### src/rtl/alu_arbiter_pkg.sv
// Shared types for the ALU arbiter slice: ALU opcodes, limits and the
// per-requester payload struct.
// No ports (package).
package types;

  // ALU operation encoding; codes 10..15 are unused and yield result 0.
  typedef enum logic [3:0] {
    ALU_ADD  = 4'd0,
    ALU_SUB  = 4'd1,
    ALU_SLL  = 4'd2,
    ALU_SLT  = 4'd3,
    ALU_SLTU = 4'd4,
    ALU_XOR  = 4'd5,
    ALU_SRL  = 4'd6,
    ALU_SRA  = 4'd7,
    ALU_OR   = 4'd8,
    ALU_AND  = 4'd9
  } alu_op_e;

  localparam int unsigned ALU_ARB_MAX_REQ = 8;
  localparam int unsigned ALU_XLEN        = 32;

  // Operands and operation of one ALU request.
  typedef struct packed {
    logic [ALU_XLEN-1:0] a;
    logic [ALU_XLEN-1:0] b;
    alu_op_e             op;
  } alu_req_t;

endpackage

### src/rtl/alu.sv
// Combinational RV32 integer ALU.
// Ports: a, b (operands), op (alu_op_e), result, zero (result == 0).
module alu
  import types::*;
#(
  parameter int unsigned XLEN = ALU_XLEN
) (
  input  logic [XLEN-1:0] a,
  input  logic [XLEN-1:0] b,
  input  alu_op_e         op,
  output logic [XLEN-1:0] result,
  output logic            zero
);

  // Operation select; shifts use only b[4:0].
  always_comb begin
    result = '0;
    unique case (op)
      ALU_ADD:  result = a + b;
      ALU_SUB:  result = a - b;
      ALU_SLL:  result = a << b[4:0];
      ALU_SLT:  result = {{(XLEN-1){1'b0}}, ($signed(a) < $signed(b))};
      ALU_SLTU: result = {{(XLEN-1){1'b0}}, (a < b)};
      ALU_XOR:  result = a ^ b;
      ALU_SRL:  result = a >> b[4:0];
      ALU_SRA:  result = XLEN'($signed(a) >>> b[4:0]);
      ALU_OR:   result = a | b;
      ALU_AND:  result = a & b;
      default:  result = '0;
    endcase
  end

  assign zero = (result == '0);

endmodule

### src/rtl/alu_arbiter_rr_arbiter.sv
// Round-robin arbiter with its own last-grant pointer.
// Ports: clk, rst_n, req[N] (requests), advance (a grant was consumed),
//        gnt[N] (one-hot grant, combinational).
module rr_arbiter #(
  parameter int unsigned N = 2
) (
  input  logic         clk,
  input  logic         rst_n,
  input  logic [N-1:0] req,
  input  logic         advance,
  output logic [N-1:0] gnt
);

  localparam int unsigned PW = (N > 1) ? $clog2(N) : 1;

  logic [PW-1:0] ptr_q, ptr_d;
  logic [31:0]   idx;
  logic          found;

  // Search from last grant + 1, wrapping N-1 -> 0.
  always_comb begin
    gnt   = '0;
    found = 1'b0;
    idx   = '0;
    for (int unsigned off = 1; off <= N; off++) begin
      idx = 32'(ptr_q) + off;
      if (idx >= N) idx = idx - N;
      if (!found && req[PW'(idx)]) begin
        gnt[PW'(idx)] = 1'b1;
        found         = 1'b1;
      end
    end
  end

  // Pointer moves to the granted index only when the grant is consumed.
  always_comb begin
    ptr_d = ptr_q;
    for (int unsigned i = 0; i < N; i++) begin
      if (advance && gnt[i]) ptr_d = PW'(i);
    end
  end

  // Reset pointer at N-1 so requester 0 is searched first.
  always_ff @(posedge clk or negedge rst_n) begin
    if (!rst_n) ptr_q <= PW'(N - 1);
    else        ptr_q <= ptr_d;
  end

endmodule

### src/rtl/alu_arbiter.sv
// Shares one ALU between NUM_REQ valid/ready requesters (round-robin) and
// returns results on a single registered response channel tagged with the id.
// Ports: clk, rst_n; req_valid/req_ready/req_a/req_b/req_op per requester;
//        rsp_valid/rsp_ready/rsp_result/rsp_zero/rsp_id response channel.
// Optional: define ALU_ARB_STATS_EN to add stats_clr (in) and
//        grant_cnt[NUM_REQ][16] (out), saturating per-requester transfer counts.
module alu_arbiter
  import types::*;
#(
  parameter int unsigned NUM_REQ = 2,
  parameter int unsigned XLEN    = 32
) (
  input  logic                             clk,
  input  logic                             rst_n,
  input  logic [NUM_REQ-1:0]               req_valid,
  output logic [NUM_REQ-1:0]               req_ready,
  input  logic [NUM_REQ-1:0][XLEN-1:0]     req_a,
  input  logic [NUM_REQ-1:0][XLEN-1:0]     req_b,
  input  alu_op_e [NUM_REQ-1:0]            req_op,
  output logic                             rsp_valid,
  input  logic                             rsp_ready,
  output logic [XLEN-1:0]                  rsp_result,
  output logic                             rsp_zero,
  output logic [$clog2(NUM_REQ)-1:0]       rsp_id
`ifdef ALU_ARB_STATS_EN
  ,
  input  logic                             stats_clr,
  output logic [NUM_REQ-1:0][15:0]         grant_cnt
`endif
);

  localparam int unsigned IDW = $clog2(NUM_REQ);

  logic [NUM_REQ-1:0]  gnt_c;
  logic                accept_c;
  logic                xfer_c;
  alu_req_t            win_c;
  logic [IDW-1:0]      win_id_c;
  logic [ALU_XLEN-1:0] alu_result_c;
  logic                alu_zero_c;

  logic                rsp_valid_q,  rsp_valid_d;
  logic [XLEN-1:0]     rsp_result_q, rsp_result_d;
  logic                rsp_zero_q,   rsp_zero_d;
  logic [IDW-1:0]      rsp_id_q,     rsp_id_d;

  // Output register can take a new result when empty or being popped.
  assign accept_c  = !rsp_valid_q || rsp_ready;
  // rst_n gating keeps ready low while reset is asserted.
  assign req_ready = gnt_c & {NUM_REQ{accept_c & rst_n}};
  assign xfer_c    = |(req_valid & req_ready);

  rr_arbiter #(.N(NUM_REQ)) u_rr (
    .clk     (clk),
    .rst_n   (rst_n),
    .req     (req_valid),
    .advance (xfer_c),
    .gnt     (gnt_c)
  );

  // Winner operand mux (one-hot grant).
  always_comb begin
    win_c    = '0;
    win_id_c = '0;
    for (int unsigned i = 0; i < NUM_REQ; i++) begin
      if (gnt_c[i]) begin
        win_c.a  = ALU_XLEN'(req_a[i]);
        win_c.b  = ALU_XLEN'(req_b[i]);
        win_c.op = req_op[i];
        win_id_c = IDW'(i);
      end
    end
  end

  alu #(.XLEN(ALU_XLEN)) u_alu (
    .a      (win_c.a),
    .b      (win_c.b),
    .op     (win_c.op),
    .result (alu_result_c),
    .zero   (alu_zero_c)
  );

  // Response register: load on transfer, drain on pop, hold under backpressure.
  always_comb begin
    rsp_valid_d  = rsp_valid_q;
    rsp_result_d = rsp_result_q;
    rsp_zero_d   = rsp_zero_q;
    rsp_id_d     = rsp_id_q;
    if (accept_c) begin
      rsp_valid_d = xfer_c;
      if (xfer_c) begin
        rsp_result_d = XLEN'(alu_result_c);
        rsp_zero_d   = alu_zero_c;
        rsp_id_d     = win_id_c;
      end
    end
  end

  always_ff @(posedge clk or negedge rst_n) begin
    if (!rst_n) begin
      rsp_valid_q  <= 1'b0;
      rsp_result_q <= '0;
      rsp_zero_q   <= 1'b0;
      rsp_id_q     <= '0;
    end else begin
      rsp_valid_q  <= rsp_valid_d;
      rsp_result_q <= rsp_result_d;
      rsp_zero_q   <= rsp_zero_d;
      rsp_id_q     <= rsp_id_d;
    end
  end

  assign rsp_valid  = rsp_valid_q;
  assign rsp_result = rsp_result_q;
  assign rsp_zero   = rsp_zero_q;
  assign rsp_id     = rsp_id_q;

`ifdef ALU_ARB_STATS_EN
  logic [NUM_REQ-1:0][15:0] grant_cnt_q, grant_cnt_d;

  // Saturating per-requester transfer counters; clear beats increment.
  always_comb begin
    grant_cnt_d = grant_cnt_q;
    if (stats_clr) begin
      grant_cnt_d = '0;
    end else begin
      for (int unsigned i = 0; i < NUM_REQ; i++) begin
        if (req_valid[i] && req_ready[i] && (grant_cnt_q[i] != 16'hFFFF)) begin
          grant_cnt_d[i] = grant_cnt_q[i] + 16'd1;
        end
      end
    end
  end

  always_ff @(posedge clk or negedge rst_n) begin
    if (!rst_n) grant_cnt_q <= '0;
    else        grant_cnt_q <= grant_cnt_d;
  end

  assign grant_cnt = grant_cnt_q;
`endif

endmodule

### config.mk
export PLATFORM = asap7
export DESIGN_NAME = alu_arbiter
export DESIGN_NICKNAME = d
export VERILOG_FILES = /design/src/rtl/alu_arbiter_pkg.sv /design/src/rtl/alu.sv /design/src/rtl/alu_arbiter_rr_arbiter.sv /design/src/rtl/alu_arbiter.sv
export SDC_FILE = /design/constraint.sdc
export NUM_CORES = 1
export LEC_CHECK = 0
export ABC_AREA = 1
export BUFFER_PORTS_ARGS = -buffer_cell BUFx2_ASAP7_75t_R
export CORE_ASPECT_RATIO = 0.6
export CORE_UTILIZATION = 49
export CORNER = BC
export DETAILED_ROUTE_END_ITERATION = 10
export PLACE_DENSITY = 0.73
export SLEW_MARGIN = 20
export SYNTH_ARGS = -nofsm -noshare
export SYNTH_HDL_FRONTEND = slang
export SYNTH_HIERARCHICAL = 1
export SYNTH_MINIMUM_KEEP_SIZE = 0
export SYNTH_SLANG_ARGS = --single-unit
### constraint.sdc
# times in ps, capacitances in fF
create_clock -name clk -period 1800 [get_ports clk]
set_input_delay 450 -clock clk [delete_from_list [all_inputs] [get_ports clk]]
set_output_delay 450 -clock clk [all_outputs]
set_load 2 [all_outputs]
# Word-level counts from Yosys, hierarchy flattened
# Cells that the tools add are included.
# W data, S select, Z words.
# word_totals
register_bits	36
latchBits	0
mem_bits_rw	0
mem_bits_ro	0
inputBits	141
out_inout_bits	37
elab_cells	70
mem_count	0
# op_classes
n_addsub	6
n_mul	0
n_div	0
magnitude_cmp	8
eq_ne	9
shifts	3
muxes	19
bitwise	7
reduce_logical	13
# ops
op	n
$pmux W32 S10	1
$mux W68	2
$lt A32 B32 Y1	2
$add A32 B32 Y32	1
$and A32 B32 Y32	1
$logic_not A32 Y1	1
$or A32 B32 Y32	1
$shl A32 B5 Y32	1
$shr A32 B5 Y32	1
$sshr A32 B5 Y32	1
$sub A32 B32 Y32	1
$xor A32 B32 Y32	1
$eq A4 B3 Y1 const B	4
$mux W1	12
$eq A4 B2 Y1 const B	2
$eq A4 B4 Y1 const B	2
$logic_and A1 B1 Y1	5
$and A2 B2 Y2	2
$eq A4 B1 Y1 const B	1
$logic_not A4 Y1	1
$lt A1 B2 Y1 const B	2
$mux W2	2
$add A1 B2 Y3 const B	1
$ge A3 B2 Y1 const B	1
12 further kinds	16

# Logic depth before layout (Yosys ltp)
# Gate-level depths: netlist of the first run.
# logic_depth
depth_word	16
ltp_mapped	33
mapped_depth_nobuf	29

# Hierarchy
# The synthesis of the first run kept the hierarchy.
# modules_own_cells
module	instances	cells_each	area_per_inst_um2	seq_area_each_um2
alu	1	2088	205.695	0.000
alu_arbiter	1	246	35.386	13.268
rr_arbiter	1	11	1.327	0.379

# Worst setup path before layout of the first run
# OpenSTA, ideal clock, no wires.
# synth_path
path_kind	input to output
startpoint	input req_valid[0]
endpoint	output req_ready[1]
arrival_ps	523.2
required_ps	1350.0
path_slack_ps	826.8
path_stages	5
path_buffers	1
path_cell_list	NAND2x2 AND2x2 BUFx2 INVx1 NOR2x1
# synth_between
elab_chain_len	7
elab_cells_between_ends	11
cone_classes	7 x mux; 2 x bitwise; 2 x reduce/logical
# synth_lines
item	line_no	source
start: declaration	alu_arbiter.sv:15	input logic [NUM_REQ-1:0] req_valid,
$mux W1 (implied by the code) (2 in series)	alu_arbiter_rr_arbiter.sv:28	if (!found && req[PW'(idx)]) begin
$mux W1	alu_arbiter_rr_arbiter.sv:28	
$logic_not A1 Y1	alu_arbiter_rr_arbiter.sv:28	
$logic_and A1 B1 Y1	alu_arbiter_rr_arbiter.sv:28	
$mux W2 (*)	alu_arbiter_rr_arbiter.sv:28	
net gnt_c[1]	alu_arbiter.sv:34	logic [NUM_REQ-1:0] gnt_c;
$and A2 B2 Y2 (*)	alu_arbiter.sv:50	assign req_ready = gnt_c & {NUM_REQ{accept_c & rst_n}};
end: declaration	alu_arbiter.sv:16	output logic [NUM_REQ-1:0] req_ready,
# The timed path passes the listed nets; every way through them passes the cells marked *. The select of a mux whose other input is x is not followed.

==> load_flow_metrics.sql, run 1 <==
INSERT INTO impl_metrics (metric_group, metric, value, unit) VALUES
('outcome', 'outcome', 'finished, final reports clean', ''),
('die', 'chipWidth', '30.7', 'um'),
('job', 'maxCapViolations', '0', ''),
('worst_setup_path', 'worstReg2RegStart', 'u_rr/ptr_q', ''),
('final_layout', 'mostFrequentLayoutCells', 'OAI21x1_ASAP7_75t_R (373), NAND2x1_ASAP7_75t_R (364), AOI21x1_ASAP7_75t_R (343)', ''),
('route', 'postRouteWirelength', '7510', 'um'),
('worst_setup_path', 'worstPathMaxFanout', '71', ''),
('final_layout', 'layout-area-overhead-vs-synth', '2.75', '%'),
('die', 'effective_utilization_at_floorplan', '0.497', ''),
('place', 'io_buffer_count', '177', ''),
('cts', 'post_cts.repair.setup_buffers', '0', ''),
('worst_setup_path', 'critical-path-top-cell-by-count', 'OAI21x1_ASAP7_75t_R', ''),
('cts', 'clkLatencyLatePin', '37', 'ps'),
('timing', 'max_freq', '884', 'MHz'),
('cts', 'cts_htree_levels', '2', ''),
('grt', 'global_route.usage.m3', '0.249', ''),
('timing', 'grt_setup_unrepaired', 'no', ''),
('die', 'fp.coreArea', '488', 'sq um'),
('pwr', 'irDropWorstVdd', '1270', 'uV'),
('logic_synthesis', 'synthDistinctLibCells', '45', ''),
('final_layout', 'n_antenna_cell', '0', ''),
('worst_setup_path', 'arrival', '1152', 'ps'),
('worst_setup_path', 'worst_setup_path_startpoint', 'req_valid[0]', ''),
('logic_synthesis', 'synth_simple_gate_area_frac', '0.329', ''),
('place', 'gp_congestion', '0.708', ''),
('worst_setup_path', 'cp_data_required_time', '1821', 'ps'),
('timing', 'report.final.setup_viol', '0', ''),
('worst_setup_path', 'setup.reg_to_reg.worst_slack', '1048', 'ps'),
('pwr', 'pwr_density_cell', '3080', 'nW/um^2'),
('worst_setup_path', 'setup.worst_path.class', 'primary input to register', ''),
('grt', 'groute.layer.m2.usage', '0.379', ''),
('hold_path', 'hold_path.class', 'register to register', ''),
('logic_synthesis', 'syn-cell-area', '242', 'sq um'),
('route', 'number_of_iterations_in_the_first_detailed_routing_pass', '6', ''),
('timing', 'finalCritPeriodShare', '0.629', ''),
('route', 'drtIter0Drc', '372', ''),
('die', 'floorplan.die_area', '591', 'sq um'),
('worst_setup_path', 'worst_reg2reg_path_length_in_cells', '30', ''),
('logic_synthesis', 'synth_comb_area_leader', 'compound AO/OA/AOI/OAI gates', ''),
('worst_setup_path', 'worstSetupStartpointType', 'primary input', ''),
('cts', 'clk_root_buffer_cell', 'BUFx8_ASAP7_75t_R', ''),
('grt', 'wire_length_of_the_first_global_routing_pass', '10900', 'um'),
('route', 'viasPerCell', '8.42', ''),
('timing', 'period_minus_slack', '1132', 'ps'),
('cts', 'cts.sinks', '36', ''),
('cts', 'post_cts_hold_buffer_count', '0', ''),
('logic_synthesis', 'synthArstFlopShare', '1.00', ''),
('timing', 'timing.setup.tns', '0', 'ps'),
('worst_setup_path', 'cp-endpoint', 'rsp_zero', ''),
('die', 'top_level_ports', '178', ''),
('final_layout', 'nets', '2575', ''),
('logic_synthesis', 'synthesis.instances', '2345', ''),
('worst_setup_path', 'critical_path_buf_inv_count', '5', ''),
('die', 'standard_cell_row_count', '63', ''),
('route', 'ant_nets', '0', ''),
('pwr', 'total_leakage_power', '149', 'nW'),
('logic_synthesis', 'total_of_warnings_raised_by_yosys', '34', ''),
('logic_synthesis', 'mean_instance_size_in_the_synthesized_netlist', '0.103', 'sq um'),
('final_layout', 'final_common_cell', 'OAI21x1_ASAP7_75t_R', ''),
('route', 'post_drt_wl_per_cell', '2.90', 'um'),
('grt', 'busiest_grt_layer', 'M2', ''),
('cts', 'clockBufferDepth', '2', ''),
('worst_setup_path', 'worstSetupPathDepth', '30', ''),
('worst_setup_path', 'rr_endpoint', 'rsp_zero', ''),
('timing', 'maxSlewViolCount', '0', ''),
('grt', 'groute.usage.overall', '0.149', ''),
('cts', 'cts_inserted_buffers', '5', ''),
('pwr', 'switching_share', '0.627', ''),
('grt', 'maximum_number_of_pins_on_one_net_before_global_route_repair', '72', ''),
('pwr', 'power.clock.fraction', '0.036', ''),
('cts', 'tritoncts_clock_tree', 'built', '');
-- metal layers --
| layer | up-vias | wire, um |
|---|---|---|
| M6 | 0 | 0 |
| M3 | 2244 | 3020 |
| M1 | 7834 | - |
| M2 | 11572 | 2620 |
| M4 | 157 | 1750 |
| M5 | 0 | 117 |
| M7 | - | 0 |
-- cell families (layout without fill, tap and decap cells) --
logic type / after synthesis / after routing
compound gates: 931 / 931
xor+xnor: 68 / 68
fa+ha+maj: 9 / 9
buf+inv: 462 / 514
flops: 36 / 36
other cells: 2 / 36
simple gates: 837 / 837
-- sequential cells by signal, indices dropped and copies added, names as in the netlist --
signal	cells
rsp_valid	1
rsp_zero	1
rsp_id	1
rsp_result	32
u_rr/ptr_q	1
-- synthesized netlist by cell type, types with 3 or more instances --
| library cell | instances | area share |
|---|---|---|
| AOI22x1_ASAP7_75t_R | 6 | 0.0036 |
| BUFx4f_ASAP7_75t_R | 20 | 0.0096 |
| AO21x1_ASAP7_75t_R | 79 | 0.029 |
| NOR3x1_ASAP7_75t_R | 18 | 0.012 |
| MAJx2_ASAP7_75t_R | 6 | 0.0032 |
| BUFx5_ASAP7_75t_R | 4 | 0.0019 |
| BUFx3_ASAP7_75t_R | 38 | 0.014 |
| OA21x2_ASAP7_75t_R | 38 | 0.016 |
| NAND2x1_ASAP7_75t_R | 364 | 0.13 |
| OR2x2_ASAP7_75t_R | 9 | 0.0032 |
| INVx4_ASAP7_75t_R | 3 | 0.0011 |
| AND2x2_ASAP7_75t_R | 59 | 0.021 |
| NOR2x1_ASAP7_75t_R | 279 | 0.10 |
| NAND2x2_ASAP7_75t_R | 21 | 0.013 |
| AO22x1_ASAP7_75t_R | 70 | 0.038 |
| AOI211x1_ASAP7_75t_R | 5 | 0.0036 |
| XNOR2x2_ASAP7_75t_R | 28 | 0.019 |
| AO221x1_ASAP7_75t_R | 4 | 0.0024 |
| INVx3_ASAP7_75t_R | 3 | 0.00090 |
| XOR2x2_ASAP7_75t_R | 40 | 0.026 |
| NAND3x1_ASAP7_75t_R | 33 | 0.022 |
| OAI21x1_ASAP7_75t_R | 373 | 0.18 |
| AO32x1_ASAP7_75t_R | 3 | 0.0014 |
| INVx1_ASAP7_75t_R | 304 | 0.055 |
| DFFASRHQNx1_ASAP7_75t_R | 36 | 0.056 |
| BUFx6f_ASAP7_75t_R | 28 | 0.017 |
| INVx2_ASAP7_75t_R | 9 | 0.0022 |
| FAx1_ASAP7_75t_R | 3 | 0.0025 |
| OAI22x1_ASAP7_75t_R | 5 | 0.0030 |
| AOI21x1_ASAP7_75t_R | 343 | 0.17 |
| NOR2x2_ASAP7_75t_R | 19 | 0.011 |
| AND3x1_ASAP7_75t_R | 24 | 0.0087 |
| BUFx2_ASAP7_75t_R | 47 | 0.014 |
| OR3x1_ASAP7_75t_R | 4 | 0.0014 |
-- power groups by stage --
stage          clock, mW  sequential, mW  combinational, mW
2_1_floorplan          0          0.0531              0.598
3_3_place_gp           0          0.0543              0.666
3_5_place_dp           0          0.0545              0.673
4_1_cts           0.0279          0.0539              0.674
5_1_grt           0.0288          0.0544              0.706
6_report          0.0275          0.0538              0.687
-- area by class of cell --
cell class,count,area [sq um]
inverters,321,14.5
multi-input cells,1845,200
repair buffers,186,13.7
clock buffers,7,1.18
flip-flops and latches,36,13.6
tie cells,36,1.57
well taps,158,4.61
fillers,2636,239
-- worst register-to-register path, delay by kind of cell (launching register included) --
family | cells | stage delay, ps
AO/OA/AOI/OAI | 12 | 275
adder cells (fa/ha/maj) | 1 | 25
flip-flops | 1 | 45
buffers and inverters | 5 | 205
AND/OR/NAND/NOR | 12 | 187
-- worst min path at each step --
stage,cells after the start,from,slack [ps],endpoint
after floorplan,1,rsp_result[5],37,rsp_result[5]
after global placement,1,rsp_result[25],38,rsp_result[25]
after detailed placement,1,rsp_result[7],38,rsp_result[7]
after CTS,1,rsp_result[7],38,rsp_result[7]
after global routing,1,rsp_result[9],39,rsp_result[9]
final,1,rsp_result[25],38,rsp_result[25]
-- metrics by stage --
stage                     cells  area, sq um  power [mW]  hold slack (ps)  worst slack, ps
after floorplan            2379          244       0.651             36.8              827
after global placement     2582          248       0.720             38.0              655
after detailed placement   2582          248       0.727             38.2              641
after CTS                  2589          249       0.756             38.5              679
after global routing       2589          249       0.789             39.0              642
final                      2589          249       0.768             38.2              668
Power figures use the tool's default switching activity.
==> inputs of run 2 (changes only) <==
==> constraint.sdc (replaced) <==
# times in ps, capacitances in fF
create_clock -name clk -period 1135 [get_ports clk]
set_input_delay 283.75 -clock clk [delete_from_list [all_inputs] [get_ports clk]]
set_output_delay 283.75 -clock clk [all_outputs]
set_load 2 [all_outputs]
==> run 2 against run 1 <==
Count of clock-buffer cells in the layout did not move. Utilization rose by 0.12 points. Critical path depth did not move. Global-route usage barely moved. Clock skew rose by 0.20 ps. Clock power rose by 64%. Worst setup slack got worse by 480 ps. First-iteration DRC count rose by 15%. Sequential power rose by 58%. Sequential cell count did not move. Final area rose by 0.24%. Power rose by 58%. Critical path type unchanged. Largest cell class unchanged.
==> load_flow_metrics.sql, run 2 (same netlist as run 1, synthesis figures left out) <==
INSERT INTO impl_metrics (metric_group, metric, value, unit) VALUES
('timing', 'report.final.setup_viol', '0', ''),
('final_layout', 'final_cell_count_no_fill', '2592', ''),
('route', 'drc', '0', ''),
('final_layout', 'post_route_cells_drive_above_1_share', '0.182', ''),
('final_layout', 'nets', '2578', ''),
('final_layout', 'largest_register_ffs', '32', ''),
('cts', 'cts_inserted_buffers', '5', ''),
('worst_setup_path', 'rr_endpoint', 'rsp_zero', ''),
('grt', 'global_route.usage.m3', '0.251', ''),
('place', 'io_buffer_count', '177', ''),
('grt', 'wire_length_of_the_first_global_routing_pass', '10900', 'um'),
('worst_setup_path', 'critical-path-max-stage-delay', '93', 'ps'),
('timing', 'final.setup_skew', '2.03', 'ps'),
('pwr', 'pwr_density_cell', '4870', 'nW/um^2'),
('timing', 'timing.setup.tns', '0', 'ps'),
('job', 'maxCapViolations', '0', ''),
('worst_setup_path', 'worstReg2RegStart', 'u_rr/ptr_q', ''),
('die', 'effective_utilization_at_floorplan', '0.497', ''),
('place', 'gp_congestion', '0.701', ''),
('die', 'chipWidth', '30.7', 'um'),
('hold_path', 'hold-path-cell-count', '1', ''),
('worst_setup_path', 'cp_data_required_time', '1156', 'ps'),
('pwr', 'irDropWorstVdd', '2160', 'uV'),
('timing', 'grt_setup_unrepaired', 'no', ''),
('timing', 'maxSlewViolCount', '0', ''),
('hold_path', 'whs_endpoint', 'rsp_result[14]', ''),
('cts', 'clockBufferDepth', '2', ''),
('worst_setup_path', 'arrival', '964', 'ps'),
('final_layout', 'n_antenna_cell', '0', ''),
('final_layout', 'mostFrequentLayoutCells', 'OAI21x1_ASAP7_75t_R (373), NAND2x1_ASAP7_75t_R (364), AOI21x1_ASAP7_75t_R (343)', ''),
('timing', 'final_hold_viol_count', '0', ''),
('outcome', 'outcome', 'finished, final reports clean', ''),
('cts', 'post_cts_hold_buffer_count', '0', ''),
('worst_setup_path', 'cp-end-kind', 'register', ''),
('worst_setup_path', 'setup.worst_path.class', 'primary input to register', ''),
('place', 'hpwl', '6360', 'um'),
('final_layout', 'final_common_cell', 'OAI21x1_ASAP7_75t_R', ''),
('grt', 'groute.layer.m2.usage', '0.384', ''),
('hold_path', 'worstHoldStart', 'rsp_result[14]', ''),
('worst_setup_path', 'slowest_stage', 'NOR2x1_ASAP7_75t_R', ''),
('place', 'place_inst', '2584', ''),
('route', 'viasPerCell', '8.39', ''),
('grt', 'busiest_grt_layer', 'M2', ''),
('die', 'floorplan.die_area', '591', 'sq um'),
('route', 'detailroute.via_count', '21759', ''),
('cts', 'post_cts.repair.setup_buffers', '0', ''),
('cts', 'cts_htree_levels', '2', ''),
('die', 'die-height', '19.2', 'um'),
('grt', 'grt_util_m4', '0.0890', ''),
('timing', 'worstMarginPinSlew', '263', 'ps'),
('worst_setup_path', 'worstSetupStartpointType', 'primary input', ''),
('grt', 'number_of_global_route_vias_before_repair', '18780', ''),
('worst_setup_path', 'worstPathMaxFanout', '71', ''),
('worst_setup_path', 'setup.reg_to_reg.worst_slack', '404', 'ps'),
('cts', 'clkLatencyLatePin', '37', 'ps'),
('pwr', 'total_leakage_power', '150', 'nW'),
('timing', 'period_minus_slack', '943', 'ps'),
('die', 'standard_cell_row_count', '63', ''),
('timing', 'max-slew-margin-rel', '0.179', ''),
('route', 'number_of_iterations_in_the_first_detailed_routing_pass', '4', ''),
('cts', 'cts.sinks', '36', ''),
('cts', 'tritoncts_clock_tree', 'built', ''),
('timing', 'max_freq', '1060', 'MHz'),
('cts', 'clk_root_buffer_cell', 'BUFx8_ASAP7_75t_R', ''),
('route', 'post_drt_wl_per_cell', '2.88', 'um'),
('cts', 'ctsResizeCount', '0', ''),
('final_layout', 'layout-area-overhead-vs-synth', '3.00', '%'),
('timing', 'finalCritPeriodShare', '0.831', ''),
('grt', 'maximum_number_of_pins_on_one_net_before_global_route_repair', '81', ''),
('die', 'top_level_ports', '178', ''),
('hold_path', 'hold_path.class', 'register to register', ''),
('die', 'fp.coreArea', '488', 'sq um'),
('route', 'postRouteWirelength', '7470', 'um'),
('cts', 'worst_setup_hold_path_clk_slew', '11', 'ps'),
('grt', 'groute.usage.overall', '0.150', ''),
('grt', 'overflow', '0', ''),
('route', 'drtIter0Drc', '428', ''),
('worst_setup_path', 'worst_reg2reg_path_length_in_cells', '30', ''),
('route', 'ant_nets', '0', '');
run 2: cell count changes in the layout (fill, tap and decap cells not counted):
cell and delta:
BUFx16f_ASAP7_75t_R +1, BUFx3_ASAP7_75t_R +1, BUFx12_ASAP7_75t_R -1, BUFx8_ASAP7_75t_R +2, BUFx2_ASAP7_75t_R -1, BUFx6f_ASAP7_75t_R +1
run 2: final cells by class:
cell class / instances / area, sq um
inverter: 321 / 14.5
multi-input combinational: 1845 / 200
tap: 158 / 4.61
fill: 2629 / 238
tie: 36 / 1.57
timing repair buffer: 189 / 14.2
clock buffer: 7 / 1.22
sequential: 36 / 13.6
run 2: worst max-delay path by stage:
| stage | to | from | slack, ps |
|---|---|---|---|
| 2_1_floorplan | rsp_zero | req_valid[0] | 407 |
| 3_3_place_gp | rsp_zero | req_valid[0] | 161 |
| 3_5_place_dp | rsp_zero | req_valid[0] | 147 |
| 4_1_cts | rsp_zero | req_valid[0] | 185 |
| 5_1_grt | rsp_zero | req_valid[0] | 170 |
| 6_report | rsp_zero | req_valid[0] | 192 |
run 2: layer usage:
metal | vias to the layer above | routed length (um)
M5 | 10 | 119
M1 | 7840 | -
M7 | - | 0
M2 | 11576 | 2670
M4 | 157 | 1660
M6 | 0 | 7
M3 | 2176 | 3010
run 2: critical path: cells and delay by family:
| family | cells | cell delay, ps |
|---|---|---|
| buf+inv | 5 | 171 |
| compound gates | 12 | 207 |
| simple gates | 12 | 239 |
| fa+ha+maj | 1 | 21 |
run 2: per-stage QoR:
step                      worst slack (ps)  total power, mW  area [sq um]  utilization  hold WS (ps)
final                                  192             1.22           250        0.512          38.0
after global routing                   170             1.25           250        0.512          39.0
after CTS                              185             1.20           249        0.511          38.4
after detailed placement               147             1.15           248        0.509          38.1
after global placement                 161             1.14           248        0.509          38.0
after floorplan                        407             1.03           244            -          36.8
run 2: power by group:
part           leakage [nW]  total, mW  internal (mW)  switching [mW]
clock                  1.07     0.0450         0.0278          0.0172
sequential             3.93     0.0849         0.0694          0.0155
combinational           145       1.09          0.356           0.730
total                   150       1.22          0.453           0.763
==> inputs of run 3 (changes only) <==
--- a/config.mk
+++ b/config.mk
@@ -11,7 +11,7 @@
 export CORE_UTILIZATION = 49
 export CORNER = BC
 export DETAILED_ROUTE_END_ITERATION = 10
-export PLACE_DENSITY = 0.73
+export PLACE_DENSITY = 0.75
 export SLEW_MARGIN = 20
 export SYNTH_ARGS = -nofsm -noshare
 export SYNTH_HDL_FRONTEND = slang
==> constraint.sdc (replaced) <==
# times in ps, capacitances in fF
create_clock -name clk -period 810 [get_ports clk]
set_input_delay 202.5 -clock clk [delete_from_list [all_inputs] [get_ports clk]]
set_output_delay 202.5 -clock clk [all_outputs]
set_load 2 [all_outputs]
==> run 3 against run 2 <==
Die area did not move. Sequential power rose by 40%. Combinational power rose by 40%. Via count barely moved. Clock power rose by 43%. First-iteration DRC count fell by 14%. Critical path depth fell by 4. Final area rose by 0.20%. Power rose by 41%. Highest routed layer unchanged. Non-clock buffer count rose by 3. Worst hold slack barely moved. Global-route usage rose by 0.17 points.
==> load_flow_metrics.sql, run 3 (same netlist as run 1, synthesis figures left out) <==
INSERT INTO impl_metrics (metric_group, metric, value, unit) VALUES
('outcome', 'outcome', 'finished, final reports clean', ''),
('final_layout', 'mostFrequentLayoutCells', 'OAI21x1_ASAP7_75t_R (373), NAND2x1_ASAP7_75t_R (364), AOI21x1_ASAP7_75t_R (343)', ''),
('pwr', 'power.combinational.fraction', '0.893', ''),
('worst_setup_path', 'cp-end-kind', 'register', ''),
('timing', 'report.final.setup_viol', '0', ''),
('job', 'maxCapViolations', '0', ''),
('cts', 'tritoncts_clock_tree', 'built', ''),
('cts', 'post_cts.repair.setup_buffers', '0', ''),
('worst_setup_path', 'setup.worst_path.class', 'primary input to register', ''),
('worst_setup_path', 'critical-path-top-cell-by-count', 'NOR2x1_ASAP7_75t_R', ''),
('worst_setup_path', 'slowest_stage', 'AO22x2_ASAP7_75t_R', ''),
('timing', 'final_hold_viol_count', '0', ''),
('worst_setup_path', 'cp_data_required_time', '838', 'ps'),
('grt', 'maximum_number_of_pins_on_one_net_before_global_route_repair', '74', ''),
('pwr', 'power.switching', '1.08', 'mW'),
('final_layout', 'layout-area-overhead-vs-synth', '3.21', '%'),
('cts', 'post_cts_hold_buffer_count', '0', ''),
('route', 'drc', '0', ''),
('worst_setup_path', 'worstPathMaxFanout', '68', ''),
('die', 'fp.coreArea', '488', 'sq um'),
('timing', 'max_freq', '1370', 'MHz'),
('final_layout', 'largest_register_ffs', '32', ''),
('grt', 'number_of_global_route_vias_before_repair', '18786', ''),
('hold_path', 'hold_path.class', 'register to register', ''),
('worst_setup_path', 'arrival', '757', 'ps'),
('timing', 'worstMarginPinSlew', '290', 'ps'),
('route', 'number_of_iterations_in_the_first_detailed_routing_pass', '4', ''),
('route', 'wl_m2', '2600', 'um'),
('die', 'die-height', '19.2', 'um'),
('timing', 'maxSlewViolCount', '0', ''),
('place', 'gp_congestion', '0.698', ''),
('route', 'detailroute.via_count', '21780', ''),
('route', 'viasPerCell', '8.39', ''),
('worst_setup_path', 'critical-path-max-stage-delay', '45', 'ps'),
('route', 'post_drt_wl_per_cell', '2.92', 'um'),
('timing', 'timing.setup.tns', '0', 'ps'),
('cts', 'worst_setup_hold_path_clk_slew', '12', 'ps'),
('cts', 'clockBufferDepth', '2', ''),
('worst_setup_path', 'worstSetupStartpointType', 'primary input', ''),
('route', 'm3WireLength', '2980', 'um'),
('worst_setup_path', 'critical-path-top-delay-family', 'simple AND/OR/NAND/NOR gates', ''),
('route', 'routed-wl-m4', '1830', 'um'),
('cts', 'clk_root_buffer_cell', 'BUFx8_ASAP7_75t_R', ''),
('pwr', 'pwr_density_cell', '6860', 'nW/um^2'),
('final_layout', 'post_route_cells_drive_above_1_share', '0.183', ''),
('final_layout', 'n_antenna_cell', '0', ''),
('cts', 'cts.sinks', '36', ''),
('cts', 'ctsResizeCount', '0', ''),
('die', 'chipWidth', '30.7', 'um'),
('die', 'standard_cell_row_count', '63', ''),
('timing', 'grt_setup_unrepaired', 'no', ''),
('place', 'hpwl', '6460', 'um'),
('die', 'floorplan.die_area', '591', 'sq um'),
('route', 'postRouteWirelength', '7570', 'um'),
('pwr', 'switching_share', '0.628', ''),
('final_layout', 'nets', '2581', ''),
('grt', 'overflow', '0', ''),
('cts', 'cts_inserted_buffers', '5', ''),
('route', 'drtIter0Drc', '370', ''),
('timing', 'finalCritPeriodShare', '0.900', ''),
('cts', 'cts_htree_levels', '2', ''),
('die', 'top_level_ports', '178', ''),
('timing', 'period_minus_slack', '729', 'ps'),
('grt', 'groute.usage.overall', '0.151', ''),
('pwr', 'total_leakage_power', '151', 'nW'),
('pwr', 'power.internal', '638', 'uW'),
('worst_setup_path', 'setup.reg_to_reg.worst_slack', '211', 'ps'),
('final_layout', 'final_cell_count_no_fill', '2596', ''),
('worst_setup_path', 'critical_path_buf_inv_count', '7', ''),
('grt', 'wire_length_of_the_first_global_routing_pass', '11000', 'um'),
('place', 'io_buffer_count', '177', ''),
('final_layout', 'final_common_cell', 'OAI21x1_ASAP7_75t_R', ''),
('pwr', 'irDropWorstVdd', '3180', 'uV'),
('timing', 'final.setup_skew', '1.18', 'ps'),
('cts', 'clkLatencyLatePin', '36', 'ps'),
('place', 'place_inst', '2588', ''),
('timing', 'max-slew-margin-rel', '0.0928', ''),
('route', 'ant_nets', '0', ''),
('pwr', 'relative_contribution_of_sequential_cells_to_total_power', '0.070', ''),
('die', 'effective_utilization_at_floorplan', '0.497', ''),
('pwr', 'power.clock.fraction', '0.037', '');
[run 3: changes by cell type in the layout (fill, tap and decap cells not counted)]
cell and change:
BUFx3_ASAP7_75t_R -3, BUFx6f_ASAP7_75t_R +7, BUFx16f_ASAP7_75t_R -1, INVx3_ASAP7_75t_R +1
[run 3: layout make-up]
| type | instances | area [sq um] |
|---|---|---|
| multi-input cells | 1845 | 200 |
| inverters | 321 | 14.5 |
| clock buffers | 7 | 1.22 |
| fillers | 2629 | 238 |
| clock inverters | 1 | 0.0729 |
| flip-flops and latches | 36 | 13.6 |
| well taps | 158 | 4.61 |
| repair buffers | 192 | 14.7 |
| tie cells | 36 | 1.57 |
[run 3: metal layers]
metal	up-vias	track usage	part of all wire
M7	-	0	0
M6	0	0	0.00066
M3	2228	0.247	0.39
M5	10	0.0134	0.020
M2	11510	0.378	0.34
M4	185	0.109	0.24
M1	7847	-	-
[run 3: power by group through the flow]
stage	clock network (mW)	logic (mW)	registers, mW
detailed placement	0	1.50	0.121
global route	0.0672	1.57	0.121
finish	0.0643	1.53	0.119
floorplan	0	1.33	0.118
global placement	0	1.48	0.121
CTS	0.0653	1.50	0.120
[run 3: path summary, 6_finish.rpt]
kind / cells after the start / end / startpoint
max reg2reg: 24 / rsp_zero / u_rr/ptr_q
max in group asynchronous: 1 / u_rr/ptr_q / rst_n
max: 26 / rsp_zero / req_valid[1]
min: 1 / rsp_result[28] / rsp_result[28]
min in group asynchronous: 1 / rsp_result[31] / rst_n
min reg2reg: 1 / rsp_result[28] / rsp_result[28]
[run 3: metrics by stage]
step / util / hold slack, ps / power [mW] / area (sq um) / setup slack [ps]
after global placement: 0.510 / 37.8 / 1.60 / 249 / 70.5
after global routing: 0.513 / 39.3 / 1.76 / 250 / 68.6
after floorplan: - / 36.8 / 1.45 / 244 / 164
after CTS: 0.513 / 38.4 / 1.68 / 250 / 105
after detailed placement: 0.510 / 38.1 / 1.62 / 249 / 67.2
final: 0.513 / 38.0 / 1.72 / 250 / 80.6
